Note: the PDK is modified. The flow below ran on IHP SG13G2 with a modified .lib file, in which the cells' delays, pin capacitances and power were randomly rescaled. The results are therefore not those of the original IHP SG13G2. The other PDK files (.lef, .gds, wire RC) are unchanged.

### src/rtl/psum_accq_pkg.sv
// Shared helpers for the partial-sum accumulator / requantizer.
// Optional macro PSUM_ACCQ_RELU_EN selects ReLU + unsigned clamp in the top.
package psum_accq_pkg;

  localparam int TILES_DEF = 4;
  localparam int ACC_W_DEF = 24;

  // Ceiling log2; clog2(1) = 0.
  function automatic int clog2(input int value);
    int r;
    int v;
    r = 0;
    v = value - 1;
    while (v > 0) begin
      r = r + 1;
      v = v >> 1;
    end
    return r;
  endfunction

  localparam int CNT_W     = (clog2(TILES_DEF) < 1) ? 1 : clog2(TILES_DEF);
  localparam int SHIFT_MAX = ACC_W_DEF - 1;

  // Clamp a signed value to an out_w-bit range: unsigned [0, 2^w-1] when
  // relu is set, otherwise two's complement [-2^(w-1), 2^(w-1)-1].
  function automatic logic [31:0] sat_clamp(input logic signed [63:0] value,
                                            input int out_w, input bit relu);
    logic signed [63:0] lo;
    logic signed [63:0] hi;
    logic signed [63:0] v;
    if (relu) begin
      lo = '0;
      hi = (64'sd1 <<< out_w) - 64'sd1;
    end else begin
      lo = -(64'sd1 <<< (out_w - 1));
      hi = (64'sd1 <<< (out_w - 1)) - 64'sd1;
    end
    if (value < lo)      v = lo;
    else if (value > hi) v = hi;
    else                 v = value;
    return v[31:0];
  endfunction

endpackage

### src/rtl/psum_out_fifo.sv
// Small synchronous FIFO with a registered head entry driving the output.
module psum_out_fifo
  import psum_accq_pkg::*;
#(
  parameter int W     = 4,
  parameter int DEPTH = 4
) (
  input  logic                     clk,
  input  logic                     rst,
  input  logic                     push,
  input  logic [W-1:0]             push_data,
  input  logic                     pop,
  output logic [W-1:0]             head,
  output logic                     full,
  output logic                     empty,
  output logic [clog2(DEPTH):0]    count
);

  localparam int AW = clog2(DEPTH);
  localparam int CW = AW + 1;

  logic [W-1:0]  mem_q [DEPTH];
  logic [AW-1:0] rd_ptr_q, rd_ptr_d;
  logic [AW-1:0] wr_ptr_q, wr_ptr_d;
  logic [CW-1:0] count_q, count_d;
  logic [W-1:0]  head_q, head_d;
  logic          do_push, do_pop;

  assign empty   = (count_q == '0);
  assign full    = (count_q == CW'(DEPTH));
  assign do_pop  = pop && !empty;
  // A full FIFO still accepts a push when the head leaves in the same cycle.
  assign do_push = push && (!full || do_pop);
  assign head    = head_q;
  assign count   = count_q;

  // Pointer, occupancy and head-register next-state.
  always_comb begin
    rd_ptr_d = rd_ptr_q;
    wr_ptr_d = wr_ptr_q;
    count_d  = count_q;
    head_d   = head_q;
    if (do_push) wr_ptr_d = wr_ptr_q + AW'(1);
    if (do_pop)  rd_ptr_d = rd_ptr_q + AW'(1);
    if (do_push && !do_pop)      count_d = count_q + CW'(1);
    else if (!do_push && do_pop) count_d = count_q - CW'(1);
    if (empty) begin
      if (do_push) head_d = push_data;
    end else if (do_pop) begin
      if (count_q == CW'(1)) begin
        if (do_push) head_d = push_data;
      end else begin
        head_d = mem_q[rd_ptr_q + AW'(1)];
      end
    end
  end

  // Storage array; contents need no reset because occupancy guards reads.
  always_ff @(posedge clk) begin
    if (do_push) mem_q[wr_ptr_q] <= push_data;
  end

  // Control and head registers.
  always_ff @(posedge clk) begin
    if (rst) begin
      rd_ptr_q <= '0;
      wr_ptr_q <= '0;
      count_q  <= '0;
      head_q   <= '0;
    end else begin
      rd_ptr_q <= rd_ptr_d;
      wr_ptr_q <= wr_ptr_d;
      count_q  <= count_d;
      head_q   <= head_d;
    end
  end

endmodule

### src/rtl/psum_accum_requant.sv
// Accumulates TILES signed partial sums, requantizes (round half up, arithmetic
// shift, clamp) and buffers results in an output FIFO; overflowing results are
// dropped and counted. Macro PSUM_ACCQ_RELU_EN selects ReLU/unsigned clamping.
module psum_accum_requant
  import psum_accq_pkg::*;
#(
  parameter int IN_W       = 16,
  parameter int TILES      = 4,
  parameter int ACC_W      = 24,
  parameter int OUT_W      = 4,
  parameter int FIFO_DEPTH = 4
) (
  input  logic                   clk,
  input  logic                   rst,
  input  logic                   in_valid,
  input  logic signed [IN_W-1:0] in_data,
  input  logic [4:0]             cfg_shift,
  output logic                   out_valid,
  input  logic                   out_ready,
  output logic [OUT_W-1:0]       out_data,
  output logic                   ovf_sticky,
  output logic [7:0]             drop_cnt
);

  localparam int TC_W = (clog2(TILES) < 1) ? 1 : clog2(TILES);
  localparam int ACC1 = ACC_W + 1;
  localparam logic [TC_W-1:0] LAST_TILE = TC_W'(TILES - 1);
  localparam logic [4:0] SHIFT_CAP = (ACC_W - 1 > 31) ? 5'd31 : 5'(ACC_W - 1);
`ifdef PSUM_ACCQ_RELU_EN
  localparam bit RELU_ON = 1'b1;
`else
  localparam bit RELU_ON = 1'b0;
`endif

  if (ACC_W < IN_W + clog2(TILES)) begin : g_chk_acc_w
    $fatal(1, "psum_accum_requant: ACC_W too small for IN_W and TILES");
  end
  if (TILES < 1 || TILES > 256) begin : g_chk_tiles
    $fatal(1, "psum_accum_requant: TILES must be 1..256");
  end
  if (FIFO_DEPTH < 2 || (1 << clog2(FIFO_DEPTH)) != FIFO_DEPTH) begin : g_chk_depth
    $fatal(1, "psum_accum_requant: FIFO_DEPTH must be a power of 2, >= 2");
  end

  logic [TC_W-1:0]         tile_cnt_q, tile_cnt_d;
  logic signed [ACC_W-1:0] acc_q, acc_d;
  logic [4:0]              shift_lat_q, shift_lat_d;
  logic                    rq_valid_q, rq_valid_d;
  logic [OUT_W-1:0]        rq_data_q, rq_data_d;
  logic                    ovf_sticky_q, ovf_sticky_d;
  logic [7:0]              drop_cnt_q, drop_cnt_d;

  logic [4:0]              shift_cfg, shift_eff;
  logic                    first_tile, last_tile;
  logic signed [ACC_W:0]   in_ext, sum, rnd, rounded, q;
  logic signed [63:0]      q_wide;
  logic [OUT_W-1:0]        clamped;
  logic                    fifo_full, fifo_empty, fifo_push, fifo_pop, drop;
  logic [clog2(FIFO_DEPTH):0] fifo_count;

  // Accumulate, requantize and drop accounting next-state.
  always_comb begin
    shift_cfg  = (cfg_shift > SHIFT_CAP) ? SHIFT_CAP : cfg_shift;
    first_tile = (tile_cnt_q == '0);
    last_tile  = (tile_cnt_q == LAST_TILE);
    // Tile 0 uses the live shift so TILES=1 samples cfg_shift per input.
    shift_eff  = first_tile ? shift_cfg : shift_lat_q;
    in_ext     = {{(ACC1 - IN_W){in_data[IN_W-1]}}, in_data};
    sum        = first_tile ? in_ext : ({acc_q[ACC_W-1], acc_q} + in_ext);
    rnd        = (shift_eff == 5'd0) ? '0 : (ACC1'(1) << (shift_eff - 5'd1));
    rounded    = sum + rnd;
    q          = rounded >>> shift_eff;
    q_wide     = {{(63 - ACC_W){q[ACC_W]}}, q};
    clamped    = OUT_W'(sat_clamp(q_wide, OUT_W, RELU_ON));

    tile_cnt_d  = tile_cnt_q;
    acc_d       = acc_q;
    shift_lat_d = shift_lat_q;
    if (in_valid) begin
      tile_cnt_d = last_tile ? '0 : tile_cnt_q + TC_W'(1);
      acc_d      = sum[ACC_W-1:0];
      if (first_tile) shift_lat_d = shift_cfg;
    end
    rq_valid_d = in_valid && last_tile;
    rq_data_d  = (in_valid && last_tile) ? clamped : rq_data_q;

    fifo_pop     = out_valid && out_ready;
    drop         = rq_valid_q && fifo_full && !fifo_pop;
    fifo_push    = rq_valid_q && !drop;
    ovf_sticky_d = ovf_sticky_q | drop;
    drop_cnt_d   = (drop && drop_cnt_q != 8'hFF) ? drop_cnt_q + 8'd1 : drop_cnt_q;
  end

  // Pipeline and status registers.
  always_ff @(posedge clk) begin
    if (rst) begin
      tile_cnt_q   <= '0;
      acc_q        <= '0;
      shift_lat_q  <= '0;
      rq_valid_q   <= 1'b0;
      rq_data_q    <= '0;
      ovf_sticky_q <= 1'b0;
      drop_cnt_q   <= '0;
    end else begin
      tile_cnt_q   <= tile_cnt_d;
      acc_q        <= acc_d;
      shift_lat_q  <= shift_lat_d;
      rq_valid_q   <= rq_valid_d;
      rq_data_q    <= rq_data_d;
      ovf_sticky_q <= ovf_sticky_d;
      drop_cnt_q   <= drop_cnt_d;
    end
  end

  psum_out_fifo #(
    .W     (OUT_W),
    .DEPTH (FIFO_DEPTH)
  ) u_fifo (
    .clk       (clk),
    .rst       (rst),
    .push      (fifo_push),
    .push_data (rq_data_q),
    .pop       (fifo_pop),
    .head      (out_data),
    .full      (fifo_full),
    .empty     (fifo_empty),
    .count     (fifo_count)
  );

  assign out_valid  = !fifo_empty;
  assign ovf_sticky = ovf_sticky_q;
  assign drop_cnt   = drop_cnt_q;

  // Occupancy and empty flag must always agree.
  always_ff @(posedge clk) begin
    if (!rst) assert (fifo_empty == (fifo_count == '0));
  end

endmodule

### config.mk
export PLATFORM = ihp-sg13g2
export DESIGN_NAME = psum_accum_requant
export DESIGN_NICKNAME = d
export VERILOG_FILES = /design/src/rtl/psum_accq_pkg.sv /design/src/rtl/psum_out_fifo.sv /design/src/rtl/psum_accum_requant.sv
export SDC_FILE = /design/constraint.sdc
export NUM_CORES = 1
export LEC_CHECK = 0
export BUFFER_PORTS_ARGS = -buffer_cell sg13g2_buf_2
export CORE_MARGIN = 20
export CORE_UTILIZATION = 40
export CTS_BUF_LIST = sg13g2_buf_8
export DETAILED_ROUTE_END_ITERATION = 6
export HOLD_SLACK_MARGIN = 0.02
export LIB_FILES = /design/modified/sg13g2_stdcell_typ_1p20V_25C.lib
export PLACE_DENSITY = 0.64
export SYNTH_ARGS = -nofsm -noshare
export SYNTH_HDL_FRONTEND = slang
export SYNTH_SLANG_ARGS = --single-unit
### constraint.sdc
create_clock -name clk -period 10.4 [get_ports clk]
set_input_delay 1.56 -clock clk [delete_from_list [all_inputs] [get_ports clk]]
set_output_delay 1.56 -clock clk [all_outputs]
set_load 0.05 [all_outputs]
### ihp-sg13g2_excerpts/config.mk
# Excerpt of ihp-sg13g2/config.mk
# The design's config.mk overrides what is set with ?=.
export DONT_USE_CELLS += \
sg13g2_lgcp_1 \
sg13g2_sighold \
sg13g2_slgcp_1 \
sg13g2_dfrbp_2
export IO_PLACER_V ?= Metal2
export IO_PLACER_H ?= Metal3
export MIN_ROUTING_LAYER    ?= Metal2
export MAX_ROUTING_LAYER    ?= Metal5
### ihp-sg13g2_excerpts/tech.lef
# Excerpt of ihp-sg13g2/lef/sg13g2_tech.lef
LAYER Metal1
  TYPE ROUTING ;
  DIRECTION HORIZONTAL ;
  PITCH 0.42 ;
  WIDTH 0.16 ;
END Metal1
LAYER Metal2
  TYPE ROUTING ;
  DIRECTION VERTICAL ;
  PITCH 0.48 ;
  WIDTH 0.20 ;
END Metal2
LAYER Metal3
  TYPE ROUTING ;
  DIRECTION HORIZONTAL ;
  PITCH 0.42 ;
  WIDTH 0.20 ;
END Metal3
LAYER Metal4
  TYPE ROUTING ;
  DIRECTION VERTICAL ;
  PITCH 0.48 ;
  WIDTH 0.20 ;
END Metal4
LAYER Metal5
  TYPE ROUTING ;
  DIRECTION HORIZONTAL ;
  PITCH 0.42 ;
  WIDTH 0.20 ;
END Metal5
# Excerpt of ihp-sg13g2/lef/sg13g2_stdcell.lef
SITE CoreSite
  CLASS CORE ;
  SIZE 0.48 BY 3.78 ;
END CoreSite
### ihp-sg13g2_excerpts/setRC.tcl
# Excerpt of ihp-sg13g2/setRC.tcl
# kohm/um and pF/um, for estimates until the routed wires are extracted.
set_layer_rc -layer Metal2 -resistance 2.53519E-03 -capacitance 1.69121E-04
set_layer_rc -layer Metal3 -resistance 1.54329E-03 -capacitance 1.82832E-04
set_layer_rc -layer Metal4 -resistance 6.31424E-04 -capacitance 1.66454E-04
set_layer_rc -layer Metal5 -resistance 6.84051E-04 -capacitance 8.57431E-05
set_wire_rc -signal -resistance 2.07259E-03 -capacitance 1.73072E-04
set_wire_rc -clock -resistance 2.48603E-03 -capacitance 1.44812E-04
### ihp-sg13g2_excerpts/modified/cells.lib
/* modified .lib (not the original values) */
/* Excerpt of the modified library that the flow read. It holds, for a selection of cell families,
   the type with the most total area after synthesis (run 1). Some cells of the worst setup path
   after layout (run 1) are included. Delay tables are given for some arcs of that path, cut to the
   rows and columns near its slews and loads. The other tables are samples, cut to their first index
   points. Everything else is left out. */
/* /design/modified/sg13g2_stdcell_typ_1p20V_25C.lib (modified) */
library (sg13g2_stdcell_typ_1p20V_25C) {
  delay_model : table_lookup;
  capacitive_load_unit (1,pf);
  leakage_power_unit : "1pW";
  time_unit : "1ns";
  voltage_unit : "1V";
  nom_voltage : 1.2;
  lu_table_template (TIMING_DELAY_7x7ds1) {
    variable_1 : input_net_transition;
    variable_2 : total_output_net_capacitance;
  }
  power_lut_template (passive_POWER_7x1ds1) {
    variable_1 : input_transition_time;
  }
  cell (sg13g2_buf_2) {
    area : 9.072;
    pin (X) {
      direction : "output";
      function : "A";
      timing () {
        related_pin : "A";
        timing_sense : positive_unate;
        timing_type : combinational;
        cell_fall (TIMING_DELAY_7x7ds1) {
          index_1 ("0.0186, 0.0966, 0.174");
          index_2 ("0.001, 0.0468, 0.078");
          values ( \
            "0.0616582, 0.123794, 0.159283", \
            "0.098302, 0.16175, 0.197326", \
            "0.122394, 0.187766, 0.223496" \
          );
        }
      }
    }
    pin (A) {
      direction : "input";
      capacitance : 0.00235733;
    }
  }
  cell (sg13g2_dfrbpq_1) {
    area : 48.9888;
    cell_leakage_power : 270.573;
    pin (Q) {
      direction : "output";
      function : "IQ";
      timing () {
        related_pin : "CLK";
        timing_sense : non_unate;
        timing_type : rising_edge;
        cell_rise (TIMING_DELAY_7x7ds1) {
          index_1 ("0.0186, 0.0966");
          index_2 ("0.001, 0.0234");
          values ( \
            "0.118797, 0.168383", \
            "0.147351, 0.197374" \
          );
        }
      }
    }
    pin (CLK) {
      direction : "input";
      capacitance : 0.0025758;
      internal_power () {
        rise_power (passive_POWER_7x1ds1) {
          index_1 ("0.0186, 0.0966");
          values ( \
            "0.0123724, 0.0119398" \
          );
        }
      }
    }
    pin (D) {
      direction : "input";
      capacitance : 0.00132025;
    }
    pin (RESET_B) {
      direction : "input";
      capacitance : 0.00473059;
    }
    ff (IQ,IQN) {
      clear : "RESET_B'";
      clocked_on : "CLK";
      next_state : "D";
    }
  }
  cell (sg13g2_nand2_1) {
    area : 7.2576;
    cell_leakage_power : 45.4975;
    pin (Y) {
      direction : "output";
      function : "!(A*B)";
    }
    pin (A) {
      direction : "input";
      capacitance : 0.00343426;
    }
    pin (B) {
      direction : "input";
      capacitance : 0.00354396;
    }
  }
  cell (sg13g2_nand2b_1) {
    area : 9.072;
    pin (Y) {
      direction : "output";
      function : "!(!A_N*B)";
      timing () {
        related_pin : "B";
        timing_sense : negative_unate;
        timing_type : combinational;
        cell_fall (TIMING_DELAY_7x7ds1) {
          index_1 ("0.0966, 0.174, 0.3294");
          index_2 ("0.001, 0.0234, 0.039");
          values ( \
            "0.0373132, 0.102459, 0.142037", \
            "0.0460098, 0.121287, 0.162836", \
            "0.0573446, 0.15236, 0.199001" \
          );
        }
      }
    }
    pin (A_N) {
      direction : "input";
      capacitance : 0.00266819;
    }
    pin (B) {
      direction : "input";
      capacitance : 0.00360019;
    }
  }
  cell (sg13g2_nor2_1) {
    area : 7.2576;
    cell_leakage_power : 40.6325;
    pin (Y) {
      direction : "output";
      function : "!(A+B)";
      timing () {
        related_pin : "A";
        timing_sense : negative_unate;
        timing_type : combinational;
        cell_rise (TIMING_DELAY_7x7ds1) {
          index_1 ("0.0186, 0.0966, 0.174");
          index_2 ("0.001, 0.0234, 0.039");
          values ( \
            "0.0331388, 0.136604, 0.20753", \
            "0.0518324, 0.161192, 0.232356", \
            "0.0619897, 0.182645, 0.254717" \
          );
        }
      }
    }
    pin (A) {
      direction : "input";
      capacitance : 0.00279743;
    }
    pin (B) {
      direction : "input";
      capacitance : 0.00268554;
    }
  }
  cell (sg13g2_o21ai_1) {
    area : 9.072;
    cell_leakage_power : 68.3856;
    pin (Y) {
      direction : "output";
      function : "!((A1+A2)*B1)";
      timing () {
        related_pin : "A1";
        timing_sense : negative_unate;
        timing_type : combinational;
        cell_rise (TIMING_DELAY_7x7ds1) {
          index_1 ("0.0186, 0.0966");
          index_2 ("0.001, 0.0234, 0.039");
          values ( \
            "0.0447838, 0.14983, 0.221759", \
            "0.0638834, 0.171541, 0.24366" \
          );
        }
      }
    }
    pin (A1) {
      direction : "input";
      capacitance : 0.003911;
    }
    pin (A2) {
      direction : "input";
      capacitance : 0.0038751;
    }
    pin (B1) {
      direction : "input";
      capacitance : 0.00372317;
    }
  }
  cell (sg13g2_or4_1) {
    area : 14.5152;
    pin (X) {
      direction : "output";
      function : "(A+B+C+D)";
      timing () {
        related_pin : "B";
        timing_sense : positive_unate;
        timing_type : combinational;
        cell_fall (TIMING_DELAY_7x7ds1) {
          index_1 ("0.0186, 0.0966");
          index_2 ("0.001, 0.0234");
          values ( \
            "0.141433, 0.209241", \
            "0.162124, 0.230054" \
          );
        }
      }
    }
    pin (A) {
      direction : "input";
      capacitance : 0.00235494;
    }
    pin (B) {
      direction : "input";
      capacitance : 0.00227241;
    }
    pin (C) {
      direction : "input";
      capacitance : 0.00224259;
    }
    pin (D) {
      direction : "input";
      capacitance : 0.00216788;
    }
  }
}
Results with the modified .lib:
Word-level counts from Yosys, hierarchy flattened
Memories as Yosys holds them, arrays and structs flattened.
Cells that the tools add are included.
{"block": "totals", "ff_bits": 56, "ramBits": 16, "word_cells": 68, "mem_count": 1}
{"block": "op_classes", "add_sub_neg": 9, "magnitude_cmp": 3, "eq_ne": 4, "shift": 2, "muxes": 15, "n_bitwise": 1, "reduce_logical": 22}
{"name": "u_fifo.mem_q", "words": 4, "width": 4, "read_ports": 1, "rd_ports_with_merged_regs": 0, "wr": 1, "line_no": "psum_out_fifo.sv:22", "source": "logic [W-1:0] mem_q [DEPTH];"}
{"operator": "25-bit two-way mux", "n": 2}
{"operator": "24-bit by 16-bit adder with 25-bit output", "n": 1}
{"operator": "25-bit adder", "n": 1}
{"operator": "25-bit by 4-bit greater-than comparator with 1-bit output, second input constant", "n": 1}
{"operator": "25-bit by 4-bit less-than comparator with 1-bit output, second input constant", "n": 1}
{"operator": "1-bit by 5-bit left shift with 25-bit output, first input constant", "n": 1}
{"operator": "25-bit by 5-bit >>> shifter with 25-bit output", "n": 1}
{"operator": "4-bit two-way mux", "n": 6}
{"operator": "1-bit logical AND", "n": 10}
{"operator": "5-bit two-way mux", "n": 2}
{"operator": "8-bit by 1-bit adder with 8-bit output, second input constant", "n": 1}
{"operator": "8-bit != test, second input constant", "n": 1}
{"operator": "2-bit by 1-bit adder with 2-bit output, second input constant", "n": 3}
{"operator": "1-bit logical NOT", "n": 6}
{"operator": "3-bit two-way mux", "n": 2}
{"operator": "5-bit greater-than comparator, second input constant", "n": 1}
{"operator": "5-bit logical NOT", "n": 1}
{"operator": "5-bit by 1-bit subtractor with 5-bit output, second input constant", "n": 1}
{"operator": "2-bit nonzero test", "n": 2}
{"operator": "3-bit by 1-bit adder with 3-bit output, second input constant", "n": 1}
{"operator": "3-bit by 1-bit equality test with 1-bit output, second input constant", "n": 1}
{"operator": "3-bit equality test, second input constant", "n": 1}
{"operator": "3-bit logical NOT", "n": 1}
{"operator": "3-bit by 1-bit subtractor with 3-bit output, second input constant", "n": 1}
{"operator": "6 further kinds", "n": 7}

Longest topological paths before layout
Gate-level depths: netlist (run 1).
{"block": "logic_depth", "depth_word": 12, "ltp_mapped": 32, "ltp_nobuf": 20}

Modules after synthesis
A second synthesis (run 1) with hierarchy kept.
{"block": "hier_totals", "cells_unflattened": 1638, "area_unflattened_um2": 19093.1}
{"mod": "psum_accum_requant", "instances": 1, "cells_each": 1493, "area_each_um2": 16458.6}
{"mod": "psum_out_fifo", "instances": 1, "cells_each": 145, "area_each_um2": 2634.5}

Least setup slack after synthesis (run 1)
OpenSTA, ideal clock, no wires.
{"block": "synth_path", "path_kind": "input to register", "start": "input port in_data[1]", "end": "register rq_data_q[0]", "arrival_ns": 4.518, "t_required_ns": 10.298, "setup_slack_ns": 5.780, "path_stages": 31, "cell_sequence": "buf_8 -> a22oi_1 -> buf_8 -> or3_1 -> buf_8 -> a221oi_1 -> or4_1 -> a22oi_1 -> buf_4 -> mux2_1 -> buf_2 -> mux2_1 -> buf_2 -> and3_2 -> buf_4 -> a221oi_1 -> buf_4 -> o21ai_1 -> buf_2 -> a21o_2 -> buf_8 -> and2_2 -> buf_8 -> xnor2_1 -> a221oi_1 -> nand4_1 -> nor4_2 -> nand2b_1 -> or4_1 -> a221oi_1 -> a221oi_1"}
{"block": "synth_between", "elab_chain_len": 7, "elab_cells_between_ends": 8, "classes_between": "add/sub (2); order compare (2); shift (1); mux (3)"}
{"item": "start: declaration", "line_no": "psum_accum_requant.sv:16", "source": "input logic signed [IN_W-1:0] in_data,"}
{"item": "24-bit by 16-bit adder with 25-bit output", "line_no": "psum_accum_requant.sv:69", "source": "sum = first_tile ? in_ext : ({acc_q[ACC_W-1], acc_q} + in_ext);"}
{"item": "25-bit two-way mux (*)", "line_no": "psum_accum_requant.sv:69"}
{"item": "25-bit adder (*)", "line_no": "psum_accum_requant.sv:71", "source": "rounded = sum + rnd;"}
{"item": "25-bit by 5-bit >>> shifter with 25-bit output (*)", "line_no": "psum_accum_requant.sv:72", "source": "q = rounded >>> shift_eff;"}
{"item": "25-bit by 4-bit greater-than comparator with 1-bit output", "line_no": "psum_accq_pkg.sv:39", "source": "else if (value > hi) v = hi;"}
{"item": "4-bit two-way mux", "line_no": "psum_accq_pkg.sv:39"}
{"item": "4-bit two-way mux (*)", "line_no": "psum_accq_pkg.sv:38", "source": "if (value < lo) v = lo;"}
{"item": "end signal: assignment", "line_no": "psum_accum_requant.sv:109", "source": "rq_data_q <= rq_data_d;"}
{"item": "end: declaration", "line_no": "psum_accum_requant.sv:49", "source": "logic [OUT_W-1:0] rq_data_q, rq_data_d;"}
Every way passes the cells marked *; elsewhere a longest branch is shown, timed or not.
A chain may end at the register's enable or synchronous reset.

Final worst setup path (run 1)
{"block": "layout_path", "start": "input port cfg_shift[4]", "end": "register rq_data_q[2]"}
{"block": "layout_between", "elab_chain_len": 11, "elab_cells_between_ends": 13, "classes_between": "add/sub (2); order compare (3); shift (2); mux (5); reduce/logical (1)"}
{"item": "start: declaration", "line_no": "psum_accum_requant.sv:17", "source": "input logic [4:0] cfg_shift,"}
{"item": "5-bit greater-than comparator", "line_no": "psum_accum_requant.sv:63", "source": "shift_cfg = (cfg_shift > SHIFT_CAP) ? SHIFT_CAP : cfg_shift;"}
{"item": "5-bit two-way mux (*)", "line_no": "psum_accum_requant.sv:63"}
{"item": "5-bit two-way mux (*)"}
{"item": "5-bit by 1-bit subtractor with 5-bit output", "line_no": "psum_accum_requant.sv:70", "source": "rnd = (shift_eff == 5'd0) ? '0 : (ACC1'(1) << (shift_eff - 5'd1));"}
{"item": "1-bit by 5-bit left shift with 25-bit output", "line_no": "psum_accum_requant.sv:70"}
{"item": "25-bit two-way mux", "line_no": "psum_accum_requant.sv:70"}
{"item": "25-bit adder", "line_no": "psum_accum_requant.sv:71"}
{"item": "25-bit by 5-bit >>> shifter with 25-bit output (*)", "line_no": "psum_accum_requant.sv:72"}
{"item": "25-bit by 4-bit greater-than comparator with 1-bit output", "line_no": "psum_accq_pkg.sv:39"}
{"item": "4-bit two-way mux", "line_no": "psum_accq_pkg.sv:39"}
{"item": "4-bit two-way mux (*)", "line_no": "psum_accq_pkg.sv:38"}
Marked as above.

Use of the excerpt's cells after synthesis (run 1)
{"cell": "dfrbpq_1", "n": 72, "area_um2": 3527.2}
{"cell": "nor2_1", "n": 246, "area_um2": 1785.4}
{"cell": "o21ai_1", "n": 171, "area_um2": 1551.3}
{"cell": "nand2_1", "n": 169, "area_um2": 1226.5}
{"cell": "buf_2", "n": 74, "area_um2": 671.3}
{"cell": "nand2b_1", "n": 30, "area_um2": 272.2}
{"cell": "or4_1", "n": 11, "area_um2": 159.7}
{"cell": "types not in the excerpt (35)", "n": 1016, "area_um2": 11338.4}
{"cell": "total", "n": 1789, "area_um2": 20531.9}

Slew, load and delay along the final worst setup path (run 1)
Loads are pin plus wire capacitance. Wire resistance can move a delay away from a plain table lookup.
{"block": "layout_path_start", "path_kind": "input to register", "port_arrival_ns": 1.5600}
{"cell": "buf_2", "arc": "A->X", "edge_in_out": "fall->fall", "wire_delay_in_ns": 0.0001, "input_transition_ns": 0.0002, "load_pF": 0.0393, "arc_delay_ns": 0.1042, "t_out_ns": 1.6642}
{"cell": "a21oi_1", "arc": "A2->Y", "edge_in_out": "fall->rise", "wire_delay_in_ns": 0.0004, "input_transition_ns": 0.0726, "load_pF": 0.0092, "arc_delay_ns": 0.1114, "t_out_ns": 1.7761}
{"cell": "o21ai_1", "arc": "A2->Y", "edge_in_out": "rise->fall", "wire_delay_in_ns": 0.0001, "input_transition_ns": 0.0916, "load_pF": 0.0356, "arc_delay_ns": 0.1452, "t_out_ns": 1.9214}
{"cell": "buf_1", "arc": "A->X", "edge_in_out": "fall->fall", "wire_delay_in_ns": 0.0007, "input_transition_ns": 0.1470, "load_pF": 0.0358, "arc_delay_ns": 0.1854, "t_out_ns": 2.1075}
{"cell": "nor3_2", "arc": "A->Y", "edge_in_out": "fall->rise", "wire_delay_in_ns": 0.0005, "input_transition_ns": 0.1180, "load_pF": 0.0275, "arc_delay_ns": 0.1734, "t_out_ns": 2.2814}
{"cell": "[... 12 more ...]"}
{"cell": "nor4_2", "arc": "B->Y", "edge_in_out": "fall->rise", "wire_delay_in_ns": 0.0001, "input_transition_ns": 0.0716, "load_pF": 0.0063, "arc_delay_ns": 0.1227, "t_out_ns": 5.1724}
{"cell": "nand2b_1", "arc": "B->Y", "edge_in_out": "rise->fall", "wire_delay_in_ns": 0.0000, "input_transition_ns": 0.1004, "load_pF": 0.0045, "arc_delay_ns": 0.0479, "t_out_ns": 5.2204}
{"cell": "or4_1", "arc": "B->X", "edge_in_out": "fall->fall", "wire_delay_in_ns": 0.0000, "input_transition_ns": 0.0286, "load_pF": 0.0048, "arc_delay_ns": 0.1555, "t_out_ns": 5.3759}
{"cell": "a221oi_1", "arc": "A2->Y", "edge_in_out": "fall->rise", "wire_delay_in_ns": 0.0000, "input_transition_ns": 0.0363, "load_pF": 0.0117, "arc_delay_ns": 0.1989, "t_out_ns": 5.5749}
{"cell": "a221oi_1", "arc": "B1->Y", "edge_in_out": "rise->fall", "wire_delay_in_ns": 0.0001, "input_transition_ns": 0.1856, "load_pF": 0.0021, "arc_delay_ns": 0.0951, "t_out_ns": 5.6701}
{"block": "layout_capture", "arrival_ns": 5.6701, "t_required_ns": 10.5252, "setup_slack_ns": 4.8551}

Results with the modified .lib:
==> results of run 1 <==
per-stage QoR:
step           hold slack [ns]  instance area, um2
5_1_grt                 0.2154               19920
4_1_cts                 0.2050               19920
3_5_place_dp            0.1977               19480
2_1_floorplan           0.1874               21050
3_3_place_gp            0.1936               19480
6_report                0.2068               19920
cells in the mapped netlist, types with 48 or more instances:
master,instances,area (um2)
nor3_1,80,725.8
buf_1,130,943.5
nand3_1,71,644.1
o21ai_1,171,1551
a21o_1,48,609.6
buf_2,74,671.3
nor2_1,246,1785
nand4_1,51,555.2
nand2_1,169,1227
a221oi_1,76,1103
dfrbpq_1,72,3527
a21oi_1,120,1089
path summary, 6_finish.rpt:
kind,start,endpoint,cells past startpoint
min,u_fifo.mem_q[2][1]$_DFFE_PP_,u_fifo.mem_q[2][1]$_DFFE_PP_,2
min reg2reg,u_fifo.mem_q[2][1]$_DFFE_PP_,u_fifo.mem_q[2][1]$_DFFE_PP_,2
max reg2reg,tile_cnt_q[0]$_SDFFE_PP0P_,rq_data_q[2]$_SDFFE_PP0P_,22
max,cfg_shift[4],rq_data_q[2]$_SDFFE_PP0P_,22
state kept, by name, indices dropped and copies added (netlist names):
signal / count
u_fifo.mem_q: 16
u_fifo.rd_ptr_q: 2
u_fifo.count: 3
u_fifo.head: 4
tile_cnt_q: 2
rq_valid_q: 1
acc_q: 24
u_fifo.wr_ptr_q: 2
ovf_sticky: 1
rq_data_q: 4
drop_cnt: 8
shift_lat_q: 5
cells by family after synthesis:
group,after synthesis,share of synthesized area (%)
mux,43,4.383
other cells,1,0.03535
simple gates,859,37.03
buf+inv,306,14.37
compound gates,461,23.68
xor+xnor,47,3.323
flops,72,17.18
power by group through the flow:
stage / sequential (uW) / clock, uW / combinational [uW]
3_3_place_gp: 448 / 0 / 557
4_1_cts: 444 / 263 / 563
5_1_grt: 445 / 276 / 623
6_report: 444 / 253 / 578
2_1_floorplan: 440 / 0 / 509
3_5_place_dp: 448 / 0 / 560
per-layer routing:
layer   vias up  share of wire, %
Metal1     6201                 -
Metal2     5943                46
Metal3      693                45
Metal4       38               8.0
Metal5        -              0.62
cell usage in the layout (no fill, tap or decap), types with 2 or more instances in the layout:
cell type | synthesis | routed
o21ai_1 | 171 | 171
a21oi_1 | 120 | 120
nand2b_1 | 30 | 30
a21o_1 | 48 | 48
inv_1 | 43 | 51
and3_1 | 23 | 23
dfrbpq_1 | 72 | 72
buf_8 | 21 | 17
nand3b_1 | 13 | 13
a221oi_1 | 76 | 76
and2_1 | 38 | 38
nand2_2 | 2 | 2
or3_1 | 14 | 14
nor2_1 | 246 | 246
nor2_2 | 2 | 2
or2_1 | 33 | 33
buf_1 | 130 | 109
xnor2_1 | 31 | 31
nor3_1 | 80 | 80
nand2_1 | 169 | 169
or4_1 | 11 | 11
a22oi_1 | 43 | 43
nor2b_1 | 19 | 19
and4_1 | 14 | 14
buf_2 | 74 | 38
xor2_1 | 16 | 16
nand4_1 | 51 | 51
nor4_1 | 32 | 32
mux4_1 | 6 | 6
mux2_1 | 37 | 37
nand3_1 | 71 | 71
nor3_2 | 4 | 4
tiehi | 1 | 72
a21oi_2 | 2 | 2
nor4_2 | 4 | 4
critical path, stage by stage:
cell      delay, ns
buf_2          0.10
a21oi_1        0.11
o21ai_1        0.15
buf_1          0.19
nor3_2         0.17
mux2_1         0.20
a221oi_1       0.40
nand3b_1       0.21
and2_1         0.10
a221oi_1       0.36
a221oi_1       0.32
o21ai_1        0.22
a221oi_1       0.21
a221oi_1       0.22
nand3_1        0.19
a221oi_1       0.24
o21ai_1        0.09
nor4_2         0.12
nand2b_1       0.05
or4_1          0.16
a221oi_1       0.20
a221oi_1       0.10
final cells by class:
cell class,instances,area (um2)
fillers,3325,30500
multi-input cells,1410,14050
flip-flops and latches,72,3527
repair buffers,147,1136
tie cells,72,522.5
clock buffers,17,401.0
inverters,44,241.3
clock inverters,8,43.55
==> flow_summary.html, run 1 <==
<table>
<tr><th>Metric</th><th>Value</th></tr>
<tr><th colspan="2">Status</th></tr>
<tr><td>Result of the run</td><td>finished with violations</td></tr>
<tr><td>Violations in the final reports</td><td>fanout limit</td></tr>
<tr><th colspan="2">Timing</th></tr>
<tr><td>Final Hold Vio Count</td><td>0</td></tr>
<tr><td>Max Clock Freq</td><td>0.1803 GHz</td></tr>
<tr><td>RSZ-0062 raised after global routing</td><td>no</td></tr>
<tr><td>Worst path setup slack after routing</td><td>4.855 ns</td></tr>
<tr><td>Relative slew margins</td><td>78.58%</td></tr>
<tr><td>Worst Skew</td><td>0.006554 ns</td></tr>
<tr><td>Setup TNS</td><td>0 ns</td></tr>
<tr><td>Final critical-path required period</td><td>5.545 ns</td></tr>
<tr><td>Count of final setup violators</td><td>0</td></tr>
<tr><td>Max-fanout violation count</td><td>1</td></tr>
<tr><td>Final critical-path share of the clock period</td><td>53.32%</td></tr>
<tr><td>Worst-Margin Slew</td><td>0.5370 ns</td></tr>
<tr><td>Number of max-slew violations in the final report</td><td>0</td></tr>
<tr><th colspan="2">Setup path</th></tr>
<tr><td>Biggest fanout along the worst timing path</td><td>8</td></tr>
<tr><td>Category of the worst setup path capture point</td><td>register</td></tr>
<tr><td>Type of element launching the critical path</td><td>input pin</td></tr>
<tr><td>Worst EP arrival</td><td>5.67 ns</td></tr>
<tr><td>Crit path required time</td><td>10.53 ns</td></tr>
<tr><td>Setup CP Type</td><td>in2reg</td></tr>
<tr><td>Minimum setup slack among reg-to-reg paths</td><td>5.81 ns</td></tr>
<tr><th colspan="2">Power</th></tr>
<tr><td>Relative contribution of the clock network to total power</td><td>19.8%</td></tr>
<tr><td>Combinational share of power</td><td>45.3%</td></tr>
<tr><td>Static Leak</td><td>0.9826 uW</td></tr>
<tr><td>Power per cell area</td><td>63.98 mW/mm2</td></tr>
<tr><td>Switching Power</td><td>433.5 uW</td></tr>
<tr><td>Switching part of the total</td><td>34.01%</td></tr>
<tr><td>Cell Int Power</td><td>840.1 uW</td></tr>
<tr><td>Proportion of power drawn by flip-flops and latches</td><td>34.8%</td></tr>
<tr><td>Total power after layout</td><td>1275 uW</td></tr>
<tr><td>Maximum vdd ir drop</td><td>2404 uV</td></tr>
<tr><th colspan="2">Clocking</th></tr>
<tr><td>Clock latency reported for the late side of the worst-skew pair</td><td>0.23 ns</td></tr>
<tr><td>CTS H-Tree Depth</td><td>4</td></tr>
<tr><td>Clock transition at the registers of the reported paths</td><td>0.03 ns</td></tr>
<tr><td>Count of hold buffers inserted by post-cts repair</td><td>0</td></tr>
<tr><td>Max Root-Sink Buffers</td><td>2</td></tr>
<tr><td>Root Buffer Master</td><td>buf_8</td></tr>
<tr><td>Number of setup buffers added after CTS</td><td>0</td></tr>
<tr><td>Number of resized instances in the post-cts repair step</td><td>0</td></tr>
<tr><td>CTS Buf Count</td><td>17</td></tr>
<tr><td>TritonCTS clock tree</td><td>done</td></tr>
<tr><td>Clock sink count</td><td>72</td></tr>
<tr><th colspan="2">Logic synthesis</th></tr>
<tr><td>Cell count after synthesis</td><td>1789</td></tr>
<tr><td>Top_reg_cell synth</td><td>dfrbpq_1</td></tr>
<tr><td>Synth cell types</td><td>42</td></tr>
<tr><td>Synth Cell Area</td><td>0.02053 mm2</td></tr>
<tr><td>Number of warnings printed during yosys synthesis</td><td>1</td></tr>
<tr><td>Number of synthesized register bits</td><td>72</td></tr>
<tr><td>Sequential share of the synthesized area</td><td>17.18%</td></tr>
<tr><td>Syn_area_per_cell</td><td>11.48 um2</td></tr>
<tr><th colspan="2">Drt</th></tr>
<tr><td>Via density per instance</td><td>7.274</td></tr>
<tr><td>Routed length on Metal2</td><td>23.28 mm</td></tr>
<tr><td>Metal4 routed wirelength</td><td>4.012 mm</td></tr>
<tr><td>Routed wire length</td><td>50.10 mm</td></tr>
<tr><td>Metal3 WL post-DR</td><td>22.49 mm</td></tr>
<tr><td>Detailed Route Iter0 Violations</td><td>1016</td></tr>
<tr><td>Total vias in the final route</td><td>12.88k</td></tr>
<tr><td>Count of nets left with antenna violations after detail routing</td><td>0</td></tr>
<tr><td>Wire length per cell after detailed routing</td><td>28.30 um</td></tr>
<tr><td>Pre-Repair DR Iteration Count</td><td>4</td></tr>
<tr><td>DRC violation count after routing</td><td>0</td></tr>
<tr><th colspan="2">Die</th></tr>
<tr><td>Initial core utilization</td><td>40.72%</td></tr>
<tr><td>Standard-cell row count</td><td>59</td></tr>
<tr><td>Total number of tap cells</td><td>0</td></tr>
<tr><td>Floorplan die area</td><td>0.07106 mm2</td></tr>
<tr><td>Number of top-level pins</td><td>39</td></tr>
<tr><td>Die Y-Extent</td><td>266.6 um</td></tr>
<tr><td>X dimension of the die</td><td>266.6 um</td></tr>
<tr><td>Standard cell core area</td><td>0.05042 mm2</td></tr>
<tr><th colspan="2">GRT</th></tr>
<tr><td>Via count of the first global-routing pass</td><td>12.13k</td></tr>
<tr><td>Overall track demand over capacity in global routing</td><td>9.099%</td></tr>
<tr><td>Global-route wire length before repair</td><td>79.31 mm</td></tr>
<tr><td>Largest net degree at the start of global routing</td><td>17</td></tr>
<tr><td>Metal3 track demand over resource in global routing</td><td>14.70%</td></tr>
<tr><td>Global-route Metal4 utilization</td><td>0.3251%</td></tr>
<tr><td>Number of antenna violations at the first check in global routing</td><td>0</td></tr>
<tr><td>Total global routing overflow</td><td>0</td></tr>
<tr><td>GR peak layer</td><td>Metal2</td></tr>
<tr><td>Metal2 layer usage reported by global route</td><td>22.13%</td></tr>
<tr><th colspan="2">Layout</th></tr>
<tr><td>Count of inserted antenna diode cells</td><td>0</td></tr>
<tr><td>Final #Nets</td><td>1789</td></tr>
<tr><td>Post-synthesis to final-layout area growth</td><td>-2.987%</td></tr>
<tr><td>Layout cell share with drive strength beyond 1</td><td>4.181%</td></tr>
<tr><td>Final core utilization</td><td>39.51%</td></tr>
<tr><td>Number of non-filler instances in the completed layout</td><td>1770</td></tr>
<tr><th colspan="2">Place</th></tr>
<tr><td>Half-perimeter wire length after placement</td><td>40.06 mm</td></tr>
<tr><td>Worst setup slack before clock tree synthesis</td><td>4.743 ns</td></tr>
<tr><td>RD Place Congestion</td><td>0.5409</td></tr>
<tr><td>Placed cells</td><td>1745</td></tr>
<tr><td>Number of port buffers</td><td>38</td></tr>
<tr><th colspan="2">Run</th></tr>
<tr><td>Max-Cap Viols</td><td>0</td></tr>
<tr><th colspan="2">Hold path</th></tr>
<tr><td>Class of the tightest hold or removal check</td><td>reg2reg</td></tr>
</table>
Note: power is estimated with default switching activity, not from simulation.
==> inputs of run 2 (changes only) <==
==> constraint.sdc (replaced) <==
create_clock -name clk -period 5.68 [get_ports clk]
set_input_delay 0.852 -clock clk [delete_from_list [all_inputs] [get_ports clk]]
set_output_delay 0.852 -clock clk [all_outputs]
set_load 0.05 [all_outputs]
Results with the modified .lib:
==> run 2 against run 1 <==
- the run still ends with fanout limit unresolved
- sequential share of layout area is essentially flat
- combinational power grew 82%
- power grew 83%
- core utilization is essentially flat
- via count shrank 1.6%
- worst hold slack lost 0.0049 ns
- register-to-register slack lost 4.5 ns
- critical path depth grew 1
- clock power grew 83%
- cell area is essentially flat
- critical path type unchanged
- critical endpoint is now rq_data_q[0]$_SDFFE_PP0P_
- highest routed layer unchanged
==> flow_summary.html, run 2 (synthesis gave the netlist of run 1 again) <==
<table>
<tr><th>Metric</th><th>Value</th></tr>
<tr><th colspan="2">Setup path</th></tr>
<tr><td>Category of the worst setup path capture point</td><td>register</td></tr>
<tr><td>Worst EP arrival</td><td>4.92 ns</td></tr>
<tr><td>Stage delay of the slowest cell on the critical path</td><td>0.50 ns</td></tr>
<tr><td>Worst path cell trace</td><td>buf_2, a22oi_1, o21ai_1, nand2_2, a221oi_1, buf_1, nor4_1, nor3_1, xnor2_1, nor2_1, nor3_1, nand2_1, a221oi_1, buf_1, mux2_1, o21ai_1, a221oi_1, nand2_1, nor3_1, a21oi_1, or4_1, a221oi_1, a221oi_1</td></tr>
<tr><td>Setup CP Type</td><td>in2reg</td></tr>
<tr><td>Critical Path Most Common Cell</td><td>a221oi_1</td></tr>
<tr><td>Launching instance or port of the critical path</td><td>in_data[1]</td></tr>
<tr><td>Crit path required time</td><td>5.80 ns</td></tr>
<tr><td>Startpoint of the most critical register-to-register path</td><td>tile_cnt_q[1]$_SDFFE_PP0P_</td></tr>
<tr><td>CP max stage cell</td><td>a221oi_1</td></tr>
<tr><td>Type of element launching the critical path</td><td>input pin</td></tr>
<tr><td>Biggest fanout along the worst timing path</td><td>8</td></tr>
<tr><th colspan="2">Hold path</th></tr>
<tr><td>Class of the tightest hold or removal check</td><td>reg2reg</td></tr>
<tr><td>Hold Startpoint</td><td>u_fifo.mem_q[3][0]$_DFFE_PP_</td></tr>
<tr><th colspan="2">Clocking</th></tr>
<tr><td>Count of hold buffers inserted by post-cts repair</td><td>0</td></tr>
<tr><td>Max Root-Sink Buffers</td><td>2</td></tr>
<tr><td>Clock transition at the registers of the reported paths</td><td>0.03 ns</td></tr>
<tr><td>CTS H-Tree Depth</td><td>4</td></tr>
<tr><td>CTS Buf Count</td><td>17</td></tr>
<tr><td>TritonCTS clock tree</td><td>done</td></tr>
<tr><td>Number of setup buffers added after CTS</td><td>0</td></tr>
<tr><td>Clock latency reported for the late side of the worst-skew pair</td><td>0.23 ns</td></tr>
<tr><td>Number of resized instances in the post-cts repair step</td><td>0</td></tr>
<tr><td>Root Buffer Master</td><td>buf_8</td></tr>
<tr><td>Clock sink count</td><td>72</td></tr>
<tr><th colspan="2">Layout</th></tr>
<tr><td>Leading cell type in the layout, fill and taps excluded</td><td>nor2_1</td></tr>
<tr><td>Most flops, register</td><td>acc_q</td></tr>
<tr><td>Combined flip-flop and latch cell area</td><td>0.003527 mm2</td></tr>
<tr><td>Count of inserted antenna diode cells</td><td>0</td></tr>
<tr><td>Footprint of the multi-input gates</td><td>0.01405 mm2</td></tr>
<tr><td>Commonest cells after routing, fill and taps aside</td><td>246 x nor2_1, 171 x o21ai_1, 169 x nand2_1</td></tr>
<tr><td>Post-synthesis to final-layout area growth</td><td>-3.022%</td></tr>
<tr><td>Final #Nets</td><td>1788</td></tr>
<tr><td>Layout cell share with drive strength beyond 1</td><td>4.183%</td></tr>
<tr><td>Final-layout fill cell count</td><td>3418</td></tr>
<tr><td>Number of flip-flops under the largest register name</td><td>24</td></tr>
<tr><th colspan="2">Drt</th></tr>
<tr><td>Routed wire length</td><td>49.89 mm</td></tr>
<tr><td>Routed length on Metal2</td><td>23.56 mm</td></tr>
<tr><td>Count of nets left with antenna violations after detail routing</td><td>0</td></tr>
<tr><td>DRC violation count after routing</td><td>0</td></tr>
<tr><td>Wire length per cell after detailed routing</td><td>28.20 um</td></tr>
<tr><td>Via density per instance</td><td>7.159</td></tr>
<tr><td>Metal3 WL post-DR</td><td>22.48 mm</td></tr>
<tr><td>Detailed Route Iter0 Violations</td><td>1085</td></tr>
<tr><td>Metal4 routed wirelength</td><td>3.673 mm</td></tr>
<tr><td>Pre-Repair DR Iteration Count</td><td>5</td></tr>
<tr><td>Total vias in the final route</td><td>12.66k</td></tr>
<tr><th colspan="2">Timing</th></tr>
<tr><td>Final critical-path share of the clock period</td><td>84.50%</td></tr>
<tr><td>Final critical-path required period</td><td>4.799 ns</td></tr>
<tr><td>RSZ-0062 raised after global routing</td><td>no</td></tr>
<tr><td>Setup TNS</td><td>0 ns</td></tr>
<tr><td>Number of max-slew violations in the final report</td><td>0</td></tr>
<tr><td>Relative slew margins</td><td>76.49%</td></tr>
<tr><td>Hold Worst Slack</td><td>0.2019 ns</td></tr>
<tr><td>Max-fanout violation count</td><td>1</td></tr>
<tr><td>Max Clock Freq</td><td>0.2084 GHz</td></tr>
<tr><td>Worst-Margin Slew</td><td>0.5896 ns</td></tr>
<tr><td>Count of final setup violators</td><td>0</td></tr>
<tr><td>Worst Skew</td><td>0.007215 ns</td></tr>
<tr><td>Final Hold Vio Count</td><td>0</td></tr>
<tr><th colspan="2">Die</th></tr>
<tr><td>X dimension of the die</td><td>266.6 um</td></tr>
<tr><td>Floorplan die area</td><td>0.07106 mm2</td></tr>
<tr><td>Number of top-level pins</td><td>39</td></tr>
<tr><td>Standard-cell row count</td><td>59</td></tr>
<tr><td>Standard cell core area</td><td>0.05042 mm2</td></tr>
<tr><td>Total number of tap cells</td><td>0</td></tr>
<tr><td>Die Y-Extent</td><td>266.6 um</td></tr>
<tr><td>Initial core utilization</td><td>40.72%</td></tr>
<tr><th colspan="2">Power</th></tr>
<tr><td>Maximum vdd ir drop</td><td>2003 uV</td></tr>
<tr><td>Relative contribution of the clock network to total power</td><td>19.9%</td></tr>
<tr><td>Switching part of the total</td><td>33.93%</td></tr>
<tr><td>Cell Int Power</td><td>1538 uW</td></tr>
<tr><td>Switching Power</td><td>790.2 uW</td></tr>
<tr><td>Power per cell area</td><td>117.0 mW/mm2</td></tr>
<tr><td>Combinational share of power</td><td>45.2%</td></tr>
<tr><td>Static Leak</td><td>0.9719 uW</td></tr>
<tr><td>Proportion of power drawn by flip-flops and latches</td><td>34.9%</td></tr>
<tr><th colspan="2">GRT</th></tr>
<tr><td>Total global routing overflow</td><td>0</td></tr>
<tr><td>Largest net degree at the start of global routing</td><td>17</td></tr>
<tr><td>Via count of the first global-routing pass</td><td>12.13k</td></tr>
<tr><td>Overall track demand over capacity in global routing</td><td>9.027%</td></tr>
<tr><td>Number of antenna violations at the first check in global routing</td><td>0</td></tr>
<tr><td>Global-route wire length before repair</td><td>78.71 mm</td></tr>
<tr><th colspan="2">Place</th></tr>
<tr><td>Half-perimeter wire length after placement</td><td>40.04 mm</td></tr>
<tr><td>Number of port buffers</td><td>38</td></tr>
<tr><td>RD Place Congestion</td><td>0.5674</td></tr>
<tr><th colspan="2">Status</th></tr>
<tr><td>Result of the run</td><td>finished with violations</td></tr>
<tr><td>Violations in the final reports</td><td>fanout limit</td></tr>
<tr><th colspan="2">Run</th></tr>
<tr><td>Max-Cap Viols</td><td>0</td></tr>
</table>
[run 2: cell count changes in the layout (fill, tap and decap cells not counted), sizes merged]
| cell | previous run | this run |
|---|---|---|
| buf | 164 | 163 |
[run 2: final timing paths]
kind | end | slack, ns | depth (start not counted)
max reg2reg | rq_data_q[0]$_SDFFE_PP0P_ | 1.34 | 25
max | rq_data_q[0]$_SDFFE_PP0P_ | 0.88 | 23
min | u_fifo.mem_q[3][0]$_DFFE_PP_ | 0.20 | 2
min reg2reg | u_fifo.mem_q[3][0]$_DFFE_PP_ | 0.20 | 2
[run 2: area by class of cell]
cell class,count,share of cell area [%]
Clock buffer,17,2.014
Tie cell,72,2.624
Multi-Input combinational cell,1410,70.55
Inverter,44,1.212
Timing Repair Buffer,146,5.667
Clock inverter,8,0.2187
Sequential cell,72,17.71
[run 2: per-stage QoR]
step	area, um2	util, %	power (uW)	setup WS (ns)	cells
final	19910	39.49	2329	0.8805	1769
after global routing	19910	39.49	2456	0.6189	1769
after CTS	19910	39.49	2319	1.042	1769
after detailed placement	19470	38.61	1842	0.7987	1744
after global placement	19470	38.61	1838	0.8950	1744
after floorplan	21050	-	1738	1.768	1860
[run 2: critical path, delay by kind of cell]
| family | cells | cell delay [ns] |
|---|---|---|
| simple gates | 9 | 1.14 |
| mux | 1 | 0.12 |
| xor+xnor | 1 | 0.28 |
| buf+inv | 3 | 0.64 |
| compound gates | 9 | 1.89 |
[run 2: routing by layer]
metal / up-vias / track usage [%] / share of wire (%)
Metal1: 6198 / - / -
Metal2: 5799 / 21.79 / 47
Metal3: 636 / 14.64 / 45
Metal4: 31 / 0.4516 / 7.4
Metal5: - / 0 / 0.35
[run 2: power groups by stage]
| stage | registers (uW) | clock network [uW] | logic [uW] |
|---|---|---|---|
| floorplan | 806 | 0 | 931 |
| global placement | 819 | 0 | 1020 |
| detailed placement | 819 | 0 | 1020 |
| CTS | 811 | 482 | 1030 |
| global route | 814 | 504 | 1140 |
| finish | 812 | 463 | 1050 |
==> inputs of run 3 (changes only) <==
==> constraint.sdc (replaced) <==
create_clock -name clk -period 4.46 [get_ports clk]
set_input_delay 0.669 -clock clk [delete_from_list [all_inputs] [get_ports clk]]
set_output_delay 0.669 -clock clk [all_outputs]
set_load 0.05 [all_outputs]
Results with the modified .lib:
==> run 3 against run 2 <==
- the flow still finishes with violations (fanout limit)
- via count grew 2.5%
- die area is the same
- non-clock buffer count grew 32
- first-iteration DRC count shrank 1.3%
- setup slack lost 0.67 ns
- register-to-register slack lost 0.86 ns
- critical path type unchanged
- largest power group unchanged
==> flow_summary.html, run 3 (synthesis gave the netlist of run 1 again) <==
<table>
<tr><th>Metric</th><th>Value</th></tr>
<tr><th colspan="2">Setup path</th></tr>
<tr><td>Worst EP arrival</td><td>4.37 ns</td></tr>
<tr><td>Category of the worst setup path capture point</td><td>register</td></tr>
<tr><td>Startpoint of the most critical register-to-register path</td><td>tile_cnt_q[1]$_SDFFE_PP0P_</td></tr>
<tr><td>Minimum setup slack among reg-to-reg paths</td><td>0.48 ns</td></tr>
<tr><td>Biggest fanout along the worst timing path</td><td>8</td></tr>
<tr><td>R2r endpoint</td><td>rq_data_q[2]$_SDFFE_PP0P_</td></tr>
<tr><td>Crit path required time</td><td>4.58 ns</td></tr>
<tr><td>Setup CP Type</td><td>in2reg</td></tr>
<tr><td>Reg2reg path depth</td><td>23</td></tr>
<tr><td>Type of element launching the critical path</td><td>input pin</td></tr>
<tr><th colspan="2">Power</th></tr>
<tr><td>Proportion of power drawn by flip-flops and latches</td><td>34.5%</td></tr>
<tr><td>Maximum vdd ir drop</td><td>4582 uV</td></tr>
<tr><td>Relative contribution of the clock network to total power</td><td>19.8%</td></tr>
<tr><td>Combinational share of power</td><td>45.7%</td></tr>
<tr><td>Cell Int Power</td><td>1970 uW</td></tr>
<tr><td>Switching Power</td><td>1024 uW</td></tr>
<tr><td>Switching part of the total</td><td>34.18%</td></tr>
<tr><td>Static Leak</td><td>0.9687 uW</td></tr>
<tr><td>Power per cell area</td><td>148.7 mW/mm2</td></tr>
<tr><th colspan="2">Clocking</th></tr>
<tr><td>Number of setup buffers added after CTS</td><td>0</td></tr>
<tr><td>TritonCTS clock tree</td><td>done</td></tr>
<tr><td>Max Root-Sink Buffers</td><td>2</td></tr>
<tr><td>CTS H-Tree Depth</td><td>4</td></tr>
<tr><td>Count of hold buffers inserted by post-cts repair</td><td>0</td></tr>
<tr><td>Clock transition at the registers of the reported paths</td><td>0.03 ns</td></tr>
<tr><td>Root Buffer Master</td><td>buf_8</td></tr>
<tr><td>Clock sink count</td><td>72</td></tr>
<tr><td>Number of resized instances in the post-cts repair step</td><td>0</td></tr>
<tr><td>Clock latency reported for the late side of the worst-skew pair</td><td>0.23 ns</td></tr>
<tr><td>CTS Buf Count</td><td>17</td></tr>
<tr><th colspan="2">Drt</th></tr>
<tr><td>Routed length on Metal2</td><td>23.84 mm</td></tr>
<tr><td>Total vias in the final route</td><td>12.99k</td></tr>
<tr><td>Routed wire length</td><td>50.87 mm</td></tr>
<tr><td>Pre-Repair DR Iteration Count</td><td>5</td></tr>
<tr><td>Via density per instance</td><td>7.210</td></tr>
<tr><td>Metal3 WL post-DR</td><td>23.59 mm</td></tr>
<tr><td>DRC violation count after routing</td><td>0</td></tr>
<tr><td>Wire length per cell after detailed routing</td><td>28.24 um</td></tr>
<tr><td>Metal4 routed wirelength</td><td>3.175 mm</td></tr>
<tr><td>Detailed Route Iter0 Violations</td><td>1071</td></tr>
<tr><td>Count of nets left with antenna violations after detail routing</td><td>0</td></tr>
<tr><th colspan="2">GRT</th></tr>
<tr><td>Global-route Metal4 utilization</td><td>0.1084%</td></tr>
<tr><td>Total global routing overflow</td><td>0</td></tr>
<tr><td>Largest net degree at the start of global routing</td><td>17</td></tr>
<tr><td>Number of antenna violations at the first check in global routing</td><td>0</td></tr>
<tr><td>Global-route wire length before repair</td><td>79.55 mm</td></tr>
<tr><td>Metal2 layer usage reported by global route</td><td>22.09%</td></tr>
<tr><td>Via count of the first global-routing pass</td><td>12.06k</td></tr>
<tr><td>Metal3 track demand over resource in global routing</td><td>15.11%</td></tr>
<tr><td>Overall track demand over capacity in global routing</td><td>9.157%</td></tr>
<tr><td>GR peak layer</td><td>Metal2</td></tr>
<tr><th colspan="2">Hold path</th></tr>
<tr><td>Hold Crit Depth</td><td>2</td></tr>
<tr><td>Class of the tightest hold or removal check</td><td>reg2reg</td></tr>
<tr><td>Hold Startpoint</td><td>u_fifo.mem_q[1][1]$_DFFE_PP_</td></tr>
<tr><td>Destination of the worst hold path</td><td>u_fifo.mem_q[1][1]$_DFFE_PP_</td></tr>
<tr><th colspan="2">Run</th></tr>
<tr><td>Max-Cap Viols</td><td>0</td></tr>
<tr><th colspan="2">Timing</th></tr>
<tr><td>Worst-Margin Slew</td><td>0.5558 ns</td></tr>
<tr><td>Relative slew margins</td><td>77.83%</td></tr>
<tr><td>RSZ-0062 raised after global routing</td><td>no</td></tr>
<tr><td>Count of final setup violators</td><td>0</td></tr>
<tr><td>Final critical-path required period</td><td>4.250 ns</td></tr>
<tr><td>Worst Skew</td><td>0.008352 ns</td></tr>
<tr><td>Max-fanout violation count</td><td>1</td></tr>
<tr><td>Final critical-path share of the clock period</td><td>95.29%</td></tr>
<tr><td>Number of max-slew violations in the final report</td><td>0</td></tr>
<tr><td>Worst path setup slack after routing</td><td>0.2099 ns</td></tr>
<tr><td>Final Hold Vio Count</td><td>0</td></tr>
<tr><td>Setup TNS</td><td>0 ns</td></tr>
<tr><td>Max Clock Freq</td><td>0.2353 GHz</td></tr>
<tr><th colspan="2">Status</th></tr>
<tr><td>Result of the run</td><td>finished with violations</td></tr>
<tr><td>Violations in the final reports</td><td>fanout limit</td></tr>
<tr><th colspan="2">Layout</th></tr>
<tr><td>Commonest cells after routing, fill and taps aside</td><td>246 x nor2_1, 171 x o21ai_1, 169 x nand2_1</td></tr>
<tr><td>Most flops, register</td><td>acc_q</td></tr>
<tr><td>Final-layout fill cell count</td><td>3390</td></tr>
<tr><td>Final #Nets</td><td>1820</td></tr>
<tr><td>Post-synthesis to final-layout area growth</td><td>-1.891%</td></tr>
<tr><td>Leading cell type in the layout, fill and taps excluded</td><td>nor2_1</td></tr>
<tr><td>Count of inserted antenna diode cells</td><td>0</td></tr>
<tr><td>Layout cell share with drive strength beyond 1</td><td>4.109%</td></tr>
<tr><td>Number of flip-flops under the largest register name</td><td>24</td></tr>
<tr><th colspan="2">Die</th></tr>
<tr><td>Standard-cell row count</td><td>59</td></tr>
<tr><td>Initial core utilization</td><td>40.72%</td></tr>
<tr><td>Total number of tap cells</td><td>0</td></tr>
<tr><td>X dimension of the die</td><td>266.6 um</td></tr>
<tr><td>Die Y-Extent</td><td>266.6 um</td></tr>
<tr><td>Floorplan die area</td><td>0.07106 mm2</td></tr>
<tr><td>Number of top-level pins</td><td>39</td></tr>
<tr><td>Standard cell core area</td><td>0.05042 mm2</td></tr>
<tr><th colspan="2">Place</th></tr>
<tr><td>RD Place Congestion</td><td>0.5618</td></tr>
<tr><td>Half-perimeter wire length after placement</td><td>40.89 mm</td></tr>
<tr><td>Number of port buffers</td><td>38</td></tr>
<tr><td>Worst setup slack before clock tree synthesis</td><td>0.09828 ns</td></tr>
</table>
run 3: through the flow:
step | instances | power [uW] | area (um2) | hold WS (ns) | utilization (%)
global placement | 1776 | 2360 | 19700 | 0.1928 | 39.07
CTS | 1801 | 2980 | 20150 | 0.2042 | 39.95
global route | 1801 | 3151 | 20150 | 0.2190 | 39.95
floorplan | 1860 | 2213 | 21050 | 0.1874 | -
finish | 1801 | 2995 | 20150 | 0.2028 | 39.95
detailed placement | 1776 | 2366 | 19700 | 0.1973 | 39.07
run 3: power groups by stage:
stage | combinational, uW | clock, uW | sequential, uW
detailed placement | 1320 | 0 | 1040
floorplan | 1190 | 0 | 1030
CTS | 1330 | 618 | 1030
global route | 1470 | 644 | 1040
finish | 1370 | 593 | 1030
global placement | 1320 | 0 | 1040
run 3: how the worst max path moves through the flow:
stage / start / to / slack [ns] / cells past startpoint
5_1_grt: in_data[1] / rq_data_q[2]$_SDFFE_PP0P_ / 0.07 / 23
3_5_place_dp: in_data[1] / rq_data_q[2]$_SDFFE_PP0P_ / 0.1 / 23
4_1_cts: in_data[1] / rq_data_q[2]$_SDFFE_PP0P_ / 0.35 / 23
3_3_place_gp: in_data[1] / rq_data_q[0]$_SDFFE_PP0P_ / 0.17 / 22
6_report: in_data[1] / rq_data_q[2]$_SDFFE_PP0P_ / 0.21 / 23
2_1_floorplan: in_data[1] / rq_data_q[0]$_SDFFE_PP0P_ / 0.73 / 31
run 3: area by class of cell:
| class | count | area, um2 | area share (%) |
|---|---|---|---|
| clock buffer | 17 | 401.0 | 1.990 |
| clock inverter | 8 | 43.55 | 0.2162 |
| inverter | 44 | 241.3 | 1.198 |
| multi-input combinational | 1410 | 14050 | 69.74 |
| sequential | 72 | 3527 | 17.51 |
| tie | 72 | 522.5 | 2.594 |
| timing repair buffer | 178 | 1361 | 6.755 |
run 3: routing by layer:
metal / up-vias / share of wire, %
Metal1: 6255 / -
Metal2: 6096 / 47
Metal3: 606 / 46
Metal4: 29 / 6.2
Metal5: - / 0.52
run 3: critical path: stages:
cell,delay [ns]
buf_2,0.09
a22oi_1,0.24
nor3_2,0.08
o21ai_1,0.15
nand3b_1,0.12
a221oi_1,0.19
buf_1,0.22
mux2_1,0.17
nor4_2,0.24
a221oi_1,0.16
a221oi_1,0.26
o21ai_1,0.11
a221oi_1,0.38
buf_1,0.25
mux2_1,0.15
or2_1,0.09
nor2_1,0.05
a221oi_1,0.12
nor4_2,0.11
nand2b_1,0.06
or4_1,0.16
a221oi_1,0.21
a221oi_1,0.10
